### src/rtl/f_ifu_pkg.sv
// ---------------------------------------------------------------------------
// f_ifu_pkg
// Shared CPU constants for the fetch unit: reset PC, instruction-memory
// window, the nop encoding, the fetch FSM state type, and the helper that
// decides whether a PC may be fetched.
// ---------------------------------------------------------------------------
package f_ifu_pkg;

    localparam logic [31:0] PC_RESET = 32'h0000_3000;
    localparam logic [31:0] IM_BASE  = 32'h0000_3000;
    localparam logic [31:0] IM_TOP   = 32'h0000_6FFC;
    localparam logic [31:0] NOP      = 32'h0000_0000;

    // REQ: fetch in progress, HOLD: instruction buffered for the F/D register.
    typedef enum logic {
        ST_REQ  = 1'b0,
        ST_HOLD = 1'b1
    } fetch_state_t;

    // A PC is fetchable only when word aligned and inside the instruction
    // memory window (inclusive of IM_TOP, the last word).
    function automatic logic fetch_addr_ok(input logic [31:0] addr);
        return (addr[1:0] == 2'b00) && (addr >= IM_BASE) && (addr <= IM_TOP);
    endfunction

endpackage

### src/rtl/f_ifu.sv
// ---------------------------------------------------------------------------
// f_ifu -- instruction fetch unit
// Two-state fetch engine: in REQ it requests the word at F_PC from
// instruction memory (or raises an address error for an unfetchable PC),
// in HOLD it presents the buffered instruction to the F/D register until
// the hazard unit lets it advance to D_npc.
//
// Ports
//   clk           in   sole clock, rising edge
//   reset         in   asynchronous, active-high; clears all state
//   D_npc[31:0]   in   next PC from decode; taken only on advance
//   stall         in   1 = F/D register holds (only meaningful in HOLD)
//   F_imem_req    out  instruction memory read request (level)
//   F_imem_addr   out  read address, always equal to F_PC
//   F_imem_rdata  in   read data, valid with F_imem_valid
//   F_imem_valid  in   one-cycle response strobe
//   F_PC[31:0]    out  PC of the fetched / in-flight instruction
//   F_instr[31:0] out  buffered instruction
//   F_valid       out  F_PC/F_instr consumable by the F/D register
//   F_excAdEL     out  fetch address error on the held instruction
// ---------------------------------------------------------------------------
module f_ifu
    import f_ifu_pkg::*;
(
    input  logic        clk,
    input  logic        reset,
    input  logic [31:0] D_npc,
    input  logic        stall,
    output logic        F_imem_req,
    output logic [31:0] F_imem_addr,
    input  logic [31:0] F_imem_rdata,
    input  logic        F_imem_valid,
    output logic [31:0] F_PC,
    output logic [31:0] F_instr,
    output logic        F_valid,
    output logic        F_excAdEL
);

    fetch_state_t state;
    logic [31:0]  pc;
    logic [31:0]  buffer;
    logic         exc;
    logic         pc_ok;

    assign pc_ok = fetch_addr_ok(pc);

    always_ff @(posedge clk or posedge reset) begin
        if (reset) begin
            state  <= ST_REQ;
            pc     <= PC_RESET;
            buffer <= NOP;
            exc    <= 1'b0;
        end else begin
            case (state)
                ST_REQ: begin
                    // An unfetchable PC never reaches memory; a nop with the
                    // error flag is delivered instead, one cycle later.
                    if (!pc_ok) begin
                        buffer <= NOP;
                        exc    <= 1'b1;
                        state  <= ST_HOLD;
                    end else if (F_imem_valid) begin
                        buffer <= F_imem_rdata;
                        exc    <= 1'b0;
                        state  <= ST_HOLD;
                    end
                end
                ST_HOLD: begin
                    // Late memory strobes are ignored here; only the
                    // hazard unit moves the engine on.
                    if (!stall) begin
                        pc    <= D_npc;
                        exc   <= 1'b0;
                        state <= ST_REQ;
                    end
                end
                default: state <= ST_REQ;
            endcase
        end
    end

    // The request is gated by reset so that it drops the moment reset
    // rises, abandoning any outstanding fetch.
    assign F_imem_req  = (state == ST_REQ) && pc_ok && !reset;
    assign F_imem_addr = pc;
    assign F_PC        = pc;
    assign F_instr     = buffer;
    assign F_valid     = (state == ST_HOLD);
    assign F_excAdEL   = exc;

endmodule

### config.mk
export PLATFORM = ihp-sg13g2
export DESIGN_NAME = f_ifu
export DESIGN_NICKNAME = d
export VERILOG_FILES = /design/src/rtl/f_ifu_pkg.sv /design/src/rtl/f_ifu.sv
export SDC_FILE = /design/constraint.sdc
export NUM_CORES = 1
export LEC_CHECK = 0
export ABC_AREA = 1
export BUFFER_PORTS_ARGS = -buffer_cell sg13g2_buf_2
export CORE_MARGIN = 18
export CORE_UTILIZATION = 45
export CTS_BUF_LIST = sg13g2_buf_8
export DETAILED_ROUTE_END_ITERATION = 6
export PLACE_DENSITY_LB_ADDON = 0.25
export SLEW_MARGIN = 30
export SYNTH_ARGS = -nofsm -noshare
export SYNTH_HDL_FRONTEND = slang
export SYNTH_SLANG_ARGS = --single-unit
### constraint.sdc
create_clock -name clk -period 4.81 [get_ports clk]
set_clock_uncertainty 0.15 [all_clocks]
set_input_delay 0.2405 -clock clk [delete_from_list [all_inputs] [get_ports clk]]
set_output_delay 0.2405 -clock clk [all_outputs]
set_load 0.01 [all_outputs]
After elaboration in Yosys (flattened, before gate mapping) --
Index checks and enable logic that the tools add are counted. W data, S select, Z words.
Storage, ports and cells: flip-flop bits (word level) 66, bits in latches 0, RAM bits 0, bits in read-only memories 0, input bits 68, output and inout bits 99, word-level logic and storage cells 30, memories 0
Cells by class: $add $sub $neg 0, $mul 0, divide/modulo/power cells 0, $lt $le $gt $ge 2, eq/ne operators 3, shift operators 0, muxes and demuxes 10, bitwise gates (word level) 2, reduce and logical (&&, ||, !) cells 9
Operators by type and width (count):
- $mux W32 | 2
- $ge A32 B14 Y1 const B | 1
- $le A32 B15 Y1 const B | 1
- $mux W1 | 6
- $reduce_and A2 Y1 | 3
- $logic_and A1 B1 Y1 | 4
- $ne A2 B2 Y1 const B | 2
- $pmux W1 S2 | 2
- $ne A3 B3 Y1 const B | 1
- $logic_not A2 Y1 | 1
- $not A1 Y1 | 2
- $logic_not A1 Y1 | 1

Logic depth before layout (Yosys ltp) --
Gate-level depths: netlist (run 1).
word-level depth 5, mapped depth 10, depth with buffers taken out 9

Worst setup path before layout (run 1) --
No wires, ideal clock.
path kind register to register, start point register pc[23] (netlist: F_PC[23]), end point register buffer[0] (netlist: F_instr[0]), library setup time 0.117 ns, arrival time 0.851 ns, required time 4.543 ns, path slack 3.691 ns, stages on the path, launching flop included 11, buffers on the path 1, clock period less this slack 1.119 ns, cells stage by stage dfrbpq_1 -> inv_4 -> nand2_2 -> nor2_2 -> nand2_2 -> nor2_2 -> nand2_2 -> nor2_2 -> buf_8 -> nand2_2 -> nand2_2
Between the ends: cells in the longest elaborated chain, start to end 5, elaborated cells between the ends (all ways) 7, classes of those cells order compare: 2; eq/ne: 1; mux: 1; reduce/logical: 3
RTL lines:
- start: declaration | RTL line f_ifu.sv:40 | logic [31:0] pc;
- start signal: assignment | RTL line f_ifu.sv:72 | pc <= D_npc;
- $ge A32 B14 Y1 | RTL line f_ifu_pkg.sv:23 | return (addr[1:0] == 2'b00) && (addr >= IM_BASE) && (addr <= IM_TOP);
- $logic_and A1 B1 Y1 | RTL line f_ifu_pkg.sv:23
- $logic_and A1 B1 Y1 * | RTL line f_ifu_pkg.sv:23
- $ne A2 B2 Y1 (no source line)
- $reduce_and A2 Y1 (no source line)
- end signal: assignment | RTL line f_ifu.sv:63 | buffer <= F_imem_rdata;
- end: declaration | RTL line f_ifu.sv:41 | logic [31:0] buffer;
Mark *: on every way between the ends. The rest lies on a longest branch, timed or not. A chain may end at the register's enable or synchronous reset.

Final worst setup path (run 1) --
start point register pc[16] (netlist: F_PC[16]), end point register buffer[23] (netlist: F_instr[23])
Same word-level chain as after synthesis.

==> results of run 1 <==
layer usage:
layer | wire length, um | vias up
Metal5 | 0 | -
Metal1 | - | 1288
Metal3 | 5920 | 10
Metal2 | 6390 | 1069
Metal4 | 35 | 0
stage by stage:
stage                     utilization (%)  worst slack, ps  power (uW)  area, um2  std cells
after floorplan                         -             3060        1250       5510        283
after global placement               56.4             3240        1450       6820        430
after detailed placement             56.4             3240        1460       6820        430
after CTS                            60.3             3240        1890       7300        461
after global routing                 60.3             3110        1960       7300        461
final                                60.3             3260        1870       7300        461
synthesized netlist by cell type, drive strengths merged:
cell type  instances
nand3             33
a21oi              2
buf               45
nor3               3
nand3b             1
dfrbpq            66
xnor2              1
mux2              25
inv                9
nor2              13
o21ai              5
nand2             80
area by class of cell:
class | count | area [um2] | area share [%]
Clock buffer | 17 | 401 | 5.49
Clock inverter | 14 | 76.2 | 1.04
Inverter | 9 | 63.5 | 0.870
Multi-Input combinational cell | 163 | 1830 | 25.1
Sequential cell | 66 | 3230 | 44.3
Timing Repair Buffer | 192 | 1690 | 23.2
worst max-delay path: stages (launching register included):
cell	delay [ps]
sg13g2_dfrbpq_1	200
sg13g2_nor2_2	70
sg13g2_nand2_1	80
sg13g2_nor3_2	110
sg13g2_nand2_2	100
sg13g2_nor2_2	120
sg13g2_buf_1	210
sg13g2_buf_1	260
sg13g2_nand2_2	90
sg13g2_nand2_2	40
worst paths after layout:
| check | end | depth (start not counted) | slack [ps] | from |
|---|---|---|---|---|
| hold reg to reg | F_instr[13]$_DFFE_PP0P_ | 2 | 140 | F_instr[13]$_DFFE_PP0P_ |
| hold / removal | F_PC[12]$_DFFE_PP1P_ | 2 | 10 | D_npc[12] |
| setup / recovery | F_instr[23]$_DFFE_PP0P_ | 9 | 3260 | F_PC[16]$_DFFE_PP0P_ |
| setup reg to reg | F_instr[23]$_DFFE_PP0P_ | 9 | 3260 | F_PC[16]$_DFFE_PP0P_ |
| max in group asynchronous | F_instr[24]$_DFFE_PP0P_ | 4 | 3750 | reset |
| min in group asynchronous | F_instr[29]$_DFFE_PP0P_ | 2 | 210 | reset |
sequential cells by signal, indices dropped and copies added, names as in the netlist:
signal and flops:
F_PC 32, F_excAdEL 1, F_instr 32, F_valid 1
cell families after synthesis:
logic type / share of synthesized area [%]
AND/OR/NAND/NOR: 23.5
AO/OA/AOI/OAI: 1.15
XOR/XNOR: 0.263
flip-flops: 58.7
buffers and inverters: 8.13
multiplexers: 8.23
report_power, final:
part / total (uW) / switching (uW) / internal (uW)
Combinational: 461 / 234 / 227
Clock: 424 / 159 / 265
Sequential: 986 / 73.7 / 913
Total: 1870 / 466 / 1410
==> impl_metrics.py, run 1 <==
metrics = {
    "final_layout": {
        "final_cell_mix": "sg13g2_buf_2, sg13g2_nand2_2, sg13g2_dfrbpq_1",
        "antenna_cells_inserted": 0,
        "layout_commonest_cell": "sg13g2_buf_2",
        "fillers": 636,
        "design.final.nets": 517,
        "synthToLayoutAreaGrowth_pct": 32.4,
        "drive_above_1_share_pct": 57.0,
    },
    "global_route": {
        "grt_use_metal2_pct": 18.6,
        "grt_antenna_before_repair": 0,
        "global_route.peak_usage_layer": "Metal2",
        "wire_length_of_the_first_global_routing_pass_um": 18500,
        "metal3_usage_pct": 13.6,
        "grt_start_max_net_pins": 17,
        "grt.metal4_usage_pct": 0,
        "first_global_vias": 2678,
        "grt_use_total_pct": 7.91,
        "grt_overflow_total": 0,
    },
    "floorplan": {
        "coreArea_mm2": 0.0121,
        "die-height_um": 147,
        "taps": 0,
        "die_width_um": 147,
        "dieArea_mm2": 0.0215,
        "io-pin-count": 167,
        "row_count": 29,
        "initial_utilization_pct": 45.5,
    },
    "clock_network": {
        "tritoncts": "built",
        "cts_post_setup_buffers_inserted": 0,
        "clk_pin_slew_ps": 30,
        "cts-resized-gates": 0,
        "cts_inserted_buffers": 17,
        "cts.hold.buffers_added": 0,
        "htree_levels": 4,
        "clk_latency_ps": 220,
        "root_buffer": "sg13g2_buf_8",
        "numClockSinks": 66,
        "cts.path.max_buffers": 2,
    },
    "synthesis": {
        "synthesis.yosys.warnings": 1,
        "postSynthNetCount": 351,
        "synth_top_cell_area_share_pct": 58.7,
        "synth_top_area_cell": "sg13g2_dfrbpq_1",
        "sequential_share_of_the_synthesized_area_pct": 58.7,
        "syn-cell-area_mm2": 0.00551,
        "ys_ff_latch": 66,
        "synth_cells": 283,
        "post_synth.cell_area_avg_um2": 19.5,
        "yosysUniqueCellTypes": 19,
        "synthTopCellsByArea": "sg13g2_dfrbpq_1, sg13g2_nand2_2, sg13g2_mux2_1, sg13g2_nand3_1, sg13g2_buf_1",
    },
    "timing": {
        "finalWorstPathRequiredPeriod_ps": 1550,
        "hold_viol": 0,
        "max_fanout_violation_count": 1,
        "final_setup_viols": 0,
        "rsz0062_at_grt": "no",
        "max_slew_margin_pct": 90.1,
        "report.final.slew_viol_count": 0,
        "timing.hold.ws_ps": 10.4,
        "final.setup.tns_ps": 0,
        "max_freq_mhz": 643,
        "final_period_utilization_pct": 32.3,
        "worst-slew-pin-transition_ps": 249,
    },
    "drt": {
        "totalWireLength_um": 12300,
        "drtAntennaViolNets": 0,
        "drc": 0,
        "drtPass1Iterations": 4,
        "routedWlPerCell_um": 26.8,
        "via_per_inst": 5.13,
        "drt_iter0_drc": 80,
        "vias": 2367,
    },
    "setup_path": {
        "setup.worst_path.start_class": "flop",
        "criticalPathCategory": "reg2reg",
        "worst-endpoint-required_ps": 4760,
        "timing.critical_path.arrival_ps": 1510,
        "worst_setup_path_end_kind": "flop",
        "worstPathMaxFanout": 8,
    },
    "placement": {
        "dp_hpwl_um": 10000,
        "finalWeightedCongestion": 0.545,
        "numPortBuffers": 166,
    },
    "pwr": {
        "irDropWorstVdd_uv": 2570,
        "power.static_leakage_uw": 0.353,
        "powerDensity_mw_per_mm2": 257,
    },
    "worst_hold_path": {
        "timing.hold.worst.class": "in2reg",
    },
    "status": {
        "violations": "fanout limit",
        "run_status": "complete, but fails checks",
    },
    "run": {
        "drv_cap": 0,
    },
}
Note: power is estimated with default switching activity, not from simulation.
==> run 2, diff against run 1 <==
--- a/config.mk
+++ b/config.mk
@@ -5,7 +5,7 @@
 export SDC_FILE = /design/constraint.sdc
 export NUM_CORES = 1
 export LEC_CHECK = 0
-export ABC_AREA = 1
+export ABC_AREA = 0
 export BUFFER_PORTS_ARGS = -buffer_cell sg13g2_buf_2
 export CORE_MARGIN = 18
 export CORE_UTILIZATION = 45
==> constraint.sdc (replaced) <==
create_clock -name clk -period 1.5 [get_ports clk]
set_clock_uncertainty 0.15 [all_clocks]
set_input_delay 0.075 -clock clk [delete_from_list [all_inputs] [get_ports clk]]
set_output_delay 0.075 -clock clk [all_outputs]
set_load 0.01 [all_outputs]
==> impl_metrics.py, run 2 <==
metrics = {
    "status": {
        "run_status": "complete, but fails checks",
        "violations": "fanout limit",
    },
    "placement": {
        "finalWeightedCongestion": 0.597,
        "area_post_placement_mm2": 0.00784,
        "setup_slack_placement_ps": 47.3,
        "numPortBuffers": 166,
        "dp_hpwl_um": 12200,
        "dpl.cell_count": 555,
    },
    "final_layout": {
        "synthToLayoutAreaGrowth_pct": 51.1,
        "drive_above_1_share_pct": 32.6,
        "final_cell_mix": "sg13g2_buf_2, sg13g2_dlygate4sd3_1, sg13g2_nand4_1",
        "layout_commonest_cell": "sg13g2_buf_2",
        "design.final.nets": 716,
        "finalNonFillerCells": 660,
        "final_util_pct": 69.0,
        "postLayoutCellArea_mm2": 0.00951,
        "fillers": 654,
        "ff_latch_area_mm2": 0.00324,
        "multiInputGateArea_mm2": 0.00234,
        "antenna_cells_inserted": 0,
    },
    "drt": {
        "top_layer": "Metal5",
        "via_per_inst": 5.65,
        "drt-metal2-wl_um": 9100,
        "totalWireLength_um": 17300,
        "detailroute.wirelength.metal4_um": 591,
        "drtPass1Iterations": 4,
        "drt_iter0_drc": 248,
        "routedWlPerCell_um": 26.2,
        "metal3_wirelength_um": 7610,
        "vias": 3726,
        "drc": 0,
        "drtAntennaViolNets": 0,
    },
    "setup_path": {
        "timing.reg2reg.worst_path_depth": 7,
        "crit_path_max_incr_delay_ps": 220,
        "path_buf_inv": 2,
        "reg2reg_slack_ps": 110,
        "criticalPathCategory": "reg2out",
        "reg2reg_launch_point": "F_PC[29]$_DFFE_PP0P_",
        "worstPathMaxFanout": 4,
        "worst_path_dominant_cell_family": "simple AND/OR/NAND/NOR gates",
        "worst_setup_path_end_kind": "primary output",
        "worst-endpoint-required_ps": 1270,
        "worstPathCellList": "or3_1 -> buf_8 -> nor3_2 -> and3_1 -> and2_1 -> buf_2",
        "timing.critical_path.slowest_stage_cell": "sg13g2_or3_1",
        "setup.worst_path.start_class": "flop",
        "r2r_end": "F_instr[9]$_DFFE_PP0P_",
        "timing.critical_path.arrival_ps": 1190,
    },
    "synthesis": {
        "postSynthNetCount": 453,
        "synthTopCellsByArea": "sg13g2_dfrbpq_1, sg13g2_nand4_1, sg13g2_mux2_1, sg13g2_buf_1, sg13g2_nor3_1",
        "syn-cell-area_mm2": 0.00629,
        "synth_top_cell_area_share_pct": 51.4,
        "ys_ff_latch": 66,
        "ys_dominant_reg_cell": "sg13g2_dfrbpq_1",
        "synth_top_area_cell": "sg13g2_dfrbpq_1",
        "synthesis.yosys.warnings": 1,
        "synth_cells": 385,
        "sequential_share_of_the_synthesized_area_pct": 51.4,
        "yosysUniqueCellTypes": 22,
        "synth.cells.most_frequent": "sg13g2_dfrbpq_1, sg13g2_nand4_1, sg13g2_buf_1",
        "synthMostInstantiatedCell": "sg13g2_dfrbpq_1",
        "post_synth.cell_area_avg_um2": 16.3,
    },
    "timing": {
        "max_fanout_violation_count": 1,
        "max_slew_margin_pct": 90.5,
        "max_freq_mhz": 705,
        "worst-slew-pin-transition_ps": 239,
        "rsz0062_at_grt": "yes",
        "final_period_utilization_pct": 94.6,
        "finalWorstPathRequiredPeriod_ps": 1420,
        "hold_viol": 0,
        "final_setup_viols": 0,
        "report.final.slew_viol_count": 0,
        "fin_ws_ps": 81.6,
    },
    "floorplan": {
        "row_count": 31,
        "io-pin-count": 167,
        "coreArea_mm2": 0.0138,
        "taps": 0,
        "die_width_um": 154,
        "initial_utilization_pct": 45.7,
        "die-height_um": 154,
        "dieArea_mm2": 0.0238,
    },
    "pwr": {
        "power.total_uw": 4750,
        "irDropWorstVdd_uv": 5170,
        "powerDensity_mw_per_mm2": 499,
        "power.static_leakage_uw": 0.349,
    },
    "clock_network": {
        "htree_levels": 4,
        "numClockSinks": 66,
        "clk_pin_slew_ps": 30,
        "cts_inserted_buffers": 17,
        "cts.path.max_buffers": 2,
        "clk_latency_ps": 220,
        "tritoncts": "built",
        "root_buffer": "sg13g2_buf_8",
    },
    "worst_hold_path": {
        "worst_hold_startpoint": "F_imem_rdata[31]",
        "min_to": "F_instr[31]$_DFFE_PP0P_",
        "holdPathStages": 5,
        "timing.hold.worst.class": "in2reg",
    },
    "global_route": {
        "wire_length_of_the_first_global_routing_pass_um": 26200,
        "grt_antenna_before_repair": 0,
        "first_global_vias": 3749,
        "grt_overflow_total": 0,
        "grt_start_max_net_pins": 17,
        "grt_use_total_pct": 9.76,
    },
    "run": {
        "drv_cap": 0,
    },
}
-- run 2: changes by cell type after synthesis, moves of 3 or more --
cell	change
sg13g2_and2_1	+3
sg13g2_buf_1	+24
sg13g2_inv_1	+30
sg13g2_mux2_1	+5
sg13g2_nand2_1	+19
sg13g2_nand2_2	-67
sg13g2_nand4_1	+64
sg13g2_nor2_2	-7
sg13g2_nor3_1	+32
sg13g2_o21ai_1	-3
-- run 2: logic make-up after synthesis --
logic type	Yosys count	synth area share, %
simple gates	180	27.2
buf+inv	103	11.8
flops	66	51.4
mux	30	8.65
compound gates	5	0.721
xor+xnor	1	0.231
-- run 2: worst register-to-register path, stage by stage (launching register included) --
cell,delay [ps]
sg13g2_dfrbpq_2,190
sg13g2_or4_1,240
sg13g2_nor4_2,190
sg13g2_buf_4,160
sg13g2_buf_1,90
sg13g2_buf_1,80
sg13g2_nand4_1,110
sg13g2_nand3_1,60
-- run 2: layout make-up --
type | count | share of cell area [%]
clock buffer | 17 | 4.22
clock inverter | 14 | 0.802
sequential | 66 | 34.1
multi-input combinational | 216 | 24.6
timing repair buffer | 312 | 34.3
inverter | 35 | 2.02
-- run 2: how the worst max path moves through the flow --
| stage | start | end | cells after the start |
|---|---|---|---|
| finish | F_PC[0]$_DFFE_PP0P_ | F_imem_req | 6 |
| global route | F_PC[0]$_DFFE_PP0P_ | F_imem_req | 6 |
| floorplan | F_PC[1]$_DFFE_PP0P_ | F_instr[0]$_DFFE_PP0P_ | 5 |
| global placement | F_PC[26]$_DFFE_PP0P_ | F_instr[17]$_DFFE_PP0P_ | 6 |
| CTS | F_PC[18]$_DFFE_PP0P_ | F_imem_req | 6 |
| detailed placement | F_PC[1]$_DFFE_PP0P_ | F_instr[21]$_DFFE_PP0P_ | 6 |
-- run 2: repair_timing --
item                                    4_1_cts  5_1_grt
endpoints found under the hold margin        68        0
setup buffers                                 0        9
endpoints found under the setup margin        0       23
resized for setup                             0       15
hold buffers                                 65        0
-- run 2: report_power, final --
part | total [uW] | switching (uW) | internal, uW
logic | 765 | 357 | 408
clock network | 1380 | 532 | 851
registers | 2600 | 79.3 | 2520
total | 4750 | 968 | 3780
-- run 2: through the flow --
| step | setup TNS (ps) | hold slack, ps |
|---|---|---|
| final | 0 | 7.57 |
| after global routing | -13.2 | 16.1 |
| after CTS | 0 | 1.26 |
| after detailed placement | 0 | 60.3 |
| after global placement | 0 | 72.8 |
| after floorplan | 0 | -2.83 |
-- run 2: routing by layer --
| layer | GRT usage (%) | vias to the layer above |
|---|---|---|
| Metal5 | 0 | - |
| Metal4 | 0.310 | 2 |
| Metal3 | 15.0 | 104 |
| Metal2 | 25.0 | 1716 |
| Metal1 | - | 1904 |
==> run 3, diff against run 2 <==
--- a/config.mk
+++ b/config.mk
@@ -5,7 +5,7 @@
 export SDC_FILE = /design/constraint.sdc
 export NUM_CORES = 1
 export LEC_CHECK = 0
-export ABC_AREA = 0
+export ABC_AREA = 1
 export BUFFER_PORTS_ARGS = -buffer_cell sg13g2_buf_2
 export CORE_MARGIN = 18
 export CORE_UTILIZATION = 45
==> impl_metrics.py, run 3 (synthesis results as in run 1) <==
metrics = {
    "floorplan": {
        "die_width_um": 147,
        "dieArea_mm2": 0.0215,
        "initial_utilization_pct": 45.5,
        "taps": 0,
        "coreArea_mm2": 0.0121,
        "die-height_um": 147,
        "row_count": 29,
        "io-pin-count": 167,
    },
    "placement": {
        "numPortBuffers": 166,
        "finalWeightedCongestion": 0.558,
        "dp_hpwl_um": 10000,
    },
    "setup_path": {
        "timing.reg2reg.worst_path_depth": 9,
        "worst_setup_path_end_kind": "flop",
        "worst-endpoint-required_ps": 1460,
        "worstPathCellList": "inv_4 -> nand2_2 -> nor2_2 -> nand2_2 -> nor2_2 -> nand2_2 -> nand2_2 -> nand3_1 -> dlygate4sd3_1",
        "most_common_cell_type_on_the_critical_path": "sg13g2_nand2_2",
        "reg2reg_launch_point": "F_PC[23]$_DFFE_PP0P_",
        "path_buf_inv": 2,
        "setup.worst_path.start_class": "flop",
        "timing.critical_path.arrival_ps": 1290,
        "worstPathMaxFanout": 3,
        "reg2reg_slack_ps": 170,
        "timing.critical_path.slowest_stage_cell": "sg13g2_dlygate4sd3_1",
        "criticalPathCategory": "reg2reg",
        "r2r_end": "F_valid$_DFF_PP0_",
        "worst_path_dominant_cell_family": "simple AND/OR/NAND/NOR gates",
        "crit_path_max_incr_delay_ps": 380,
    },
    "worst_hold_path": {
        "holdPathStages": 4,
        "timing.hold.worst.class": "in2reg",
        "min_to": "F_instr[31]$_DFFE_PP0P_",
        "worst_hold_startpoint": "F_imem_valid",
    },
    "status": {
        "violations": "fanout limit",
        "run_status": "complete, but fails checks",
    },
    "final_layout": {
        "ff_latch_area_mm2": 0.00323,
        "final_cell_mix": "sg13g2_buf_2, sg13g2_nand2_2, sg13g2_dlygate4sd3_1",
        "drive_above_1_share_pct": 50.9,
        "antenna_cells_inserted": 0,
        "design.final.nets": 592,
        "layout_commonest_cell": "sg13g2_buf_2",
        "fillers": 529,
        "synthToLayoutAreaGrowth_pct": 54.3,
        "multiInputGateArea_mm2": 0.00183,
        "final_util_pct": 70.3,
    },
    "global_route": {
        "first_global_vias": 2898,
        "grt_antenna_before_repair": 0,
        "grt_use_total_pct": 8.86,
        "wire_length_of_the_first_global_routing_pass_um": 21000,
        "grt_overflow_total": 0,
        "grt_start_max_net_pins": 17,
    },
    "drt": {
        "drtPass1Iterations": 4,
        "routedWlPerCell_um": 26.2,
        "drtAntennaViolNets": 0,
        "drt_iter0_drc": 97,
        "vias": 2677,
        "via_per_inst": 4.99,
        "drc": 0,
        "totalWireLength_um": 14000,
    },
    "clock_network": {
        "root_buffer": "sg13g2_buf_8",
        "clk_latency_ps": 220,
        "tritoncts": "built",
        "clk_pin_slew_ps": 30,
        "htree_levels": 4,
        "cts_inserted_buffers": 17,
        "cts-resized-gates": 0,
        "numClockSinks": 66,
        "cts.path.max_buffers": 2,
    },
    "timing": {
        "finalWorstPathRequiredPeriod_ps": 1330,
        "final_setup_viols": 0,
        "final_period_utilization_pct": 88.6,
        "max_freq_mhz": 752,
        "report.final.slew_viol_count": 0,
        "rsz0062_at_grt": "no",
        "final.setup.tns_ps": 0,
        "max_fanout_violation_count": 1,
        "max_slew_margin_pct": 91.1,
        "worst-slew-pin-transition_ps": 222,
        "hold_viol": 0,
    },
    "pwr": {
        "power.static_leakage_uw": 0.311,
        "powerDensity_mw_per_mm2": 733,
        "irDropWorstVdd_uv": 5740,
        "power.total_uw": 6230,
    },
    "run": {
        "drv_cap": 0,
    },
}
## run 3: cell types whose count changed in the layout (fill, tap and decap cells not counted), moves of 5 or more
cell / previous run / this run
sg13g2_buf_1: 57 / 25
sg13g2_buf_2: 184 / 172
sg13g2_inv_1: 48 / 18
sg13g2_mux2_1: 30 / 25
sg13g2_nand2_1: 32 / 13
sg13g2_nand2_2: 0 / 67
sg13g2_nand4_1: 64 / 0
sg13g2_nor2_2: 0 / 7
sg13g2_nor3_1: 32 / 1
## run 3: worst max path at each step
| stage | cells past startpoint | startpoint | endpoint |
|---|---|---|---|
| after floorplan | 10 | F_PC[23]$_DFFE_PP0P_ | F_instr[0]$_DFFE_PP0P_ |
| after global placement | 10 | F_PC[23]$_DFFE_PP0P_ | F_instr[1]$_DFFE_PP0P_ |
| after detailed placement | 11 | F_PC[23]$_DFFE_PP0P_ | F_instr[26]$_DFFE_PP0P_ |
| after CTS | 9 | F_PC[23]$_DFFE_PP0P_ | F_valid$_DFF_PP0_ |
| after global routing | 11 | F_PC[23]$_DFFE_PP0P_ | F_instr[1]$_DFFE_PP0P_ |
| final | 9 | F_PC[23]$_DFFE_PP0P_ | F_valid$_DFF_PP0_ |
## run 3: repair_timing
item                                   in CTS  in global routing
setup endpoints to repair                   0                  1
setup buffers                               0                  3
hold buffers                               67                  0
endpoints found under the hold margin      68                  0
## run 3: cell type report
class | instances | area share, %
clock inverters | 14 | 0.896
repair buffers | 267 | 34.1
clock buffers | 17 | 4.72
flip-flops and latches | 66 | 38.0
multi-input cells | 163 | 21.5
inverters | 9 | 0.768
## run 3: per-layer routing
| metal | vias to the layer above | global-route usage (%) | wire (um) | part of all wire, % |
|---|---|---|---|---|
| Metal2 | 1226 | 22.9 | 7680 | 55 |
| Metal3 | 19 | 13.7 | 6220 | 44 |
| Metal1 | 1428 | - | - | - |
| Metal4 | 4 | 0 | 90 | 0.64 |
| Metal5 | - | 0 | 47 | 0.33 |
## run 3: worst reg2reg max path, stage delays in order, from the launching register on
cell	delay, ps
sg13g2_dfrbpq_1	200
sg13g2_inv_4	40
sg13g2_nand2_2	50
sg13g2_nor2_2	70
sg13g2_nand2_2	50
sg13g2_nor2_2	60
sg13g2_nand2_2	80
sg13g2_nand2_2	60
sg13g2_nand3_1	60
sg13g2_dlygate4sd3_1	380
## run 3: report_power, final
part	internal [uW]	switching (uW)
Clock	851	517
Sequential	2930	245
Combinational	876	817
Total	4650	1580
## run 3: stage by stage
| step | area (um2) | instances | hold WS, ps | setup slack, ps |
|---|---|---|---|---|
| floorplan | 5510 | 283 | -2.83 | 381 |
| global placement | 6890 | 435 | 70.8 | 228 |
| detailed placement | 6890 | 435 | 62.3 | 189 |
| CTS | 8460 | 533 | 34.3 | 91.2 |
| global route | 8500 | 536 | 58.7 | 62.1 |
| finish | 8500 | 536 | 42.9 | 171 |
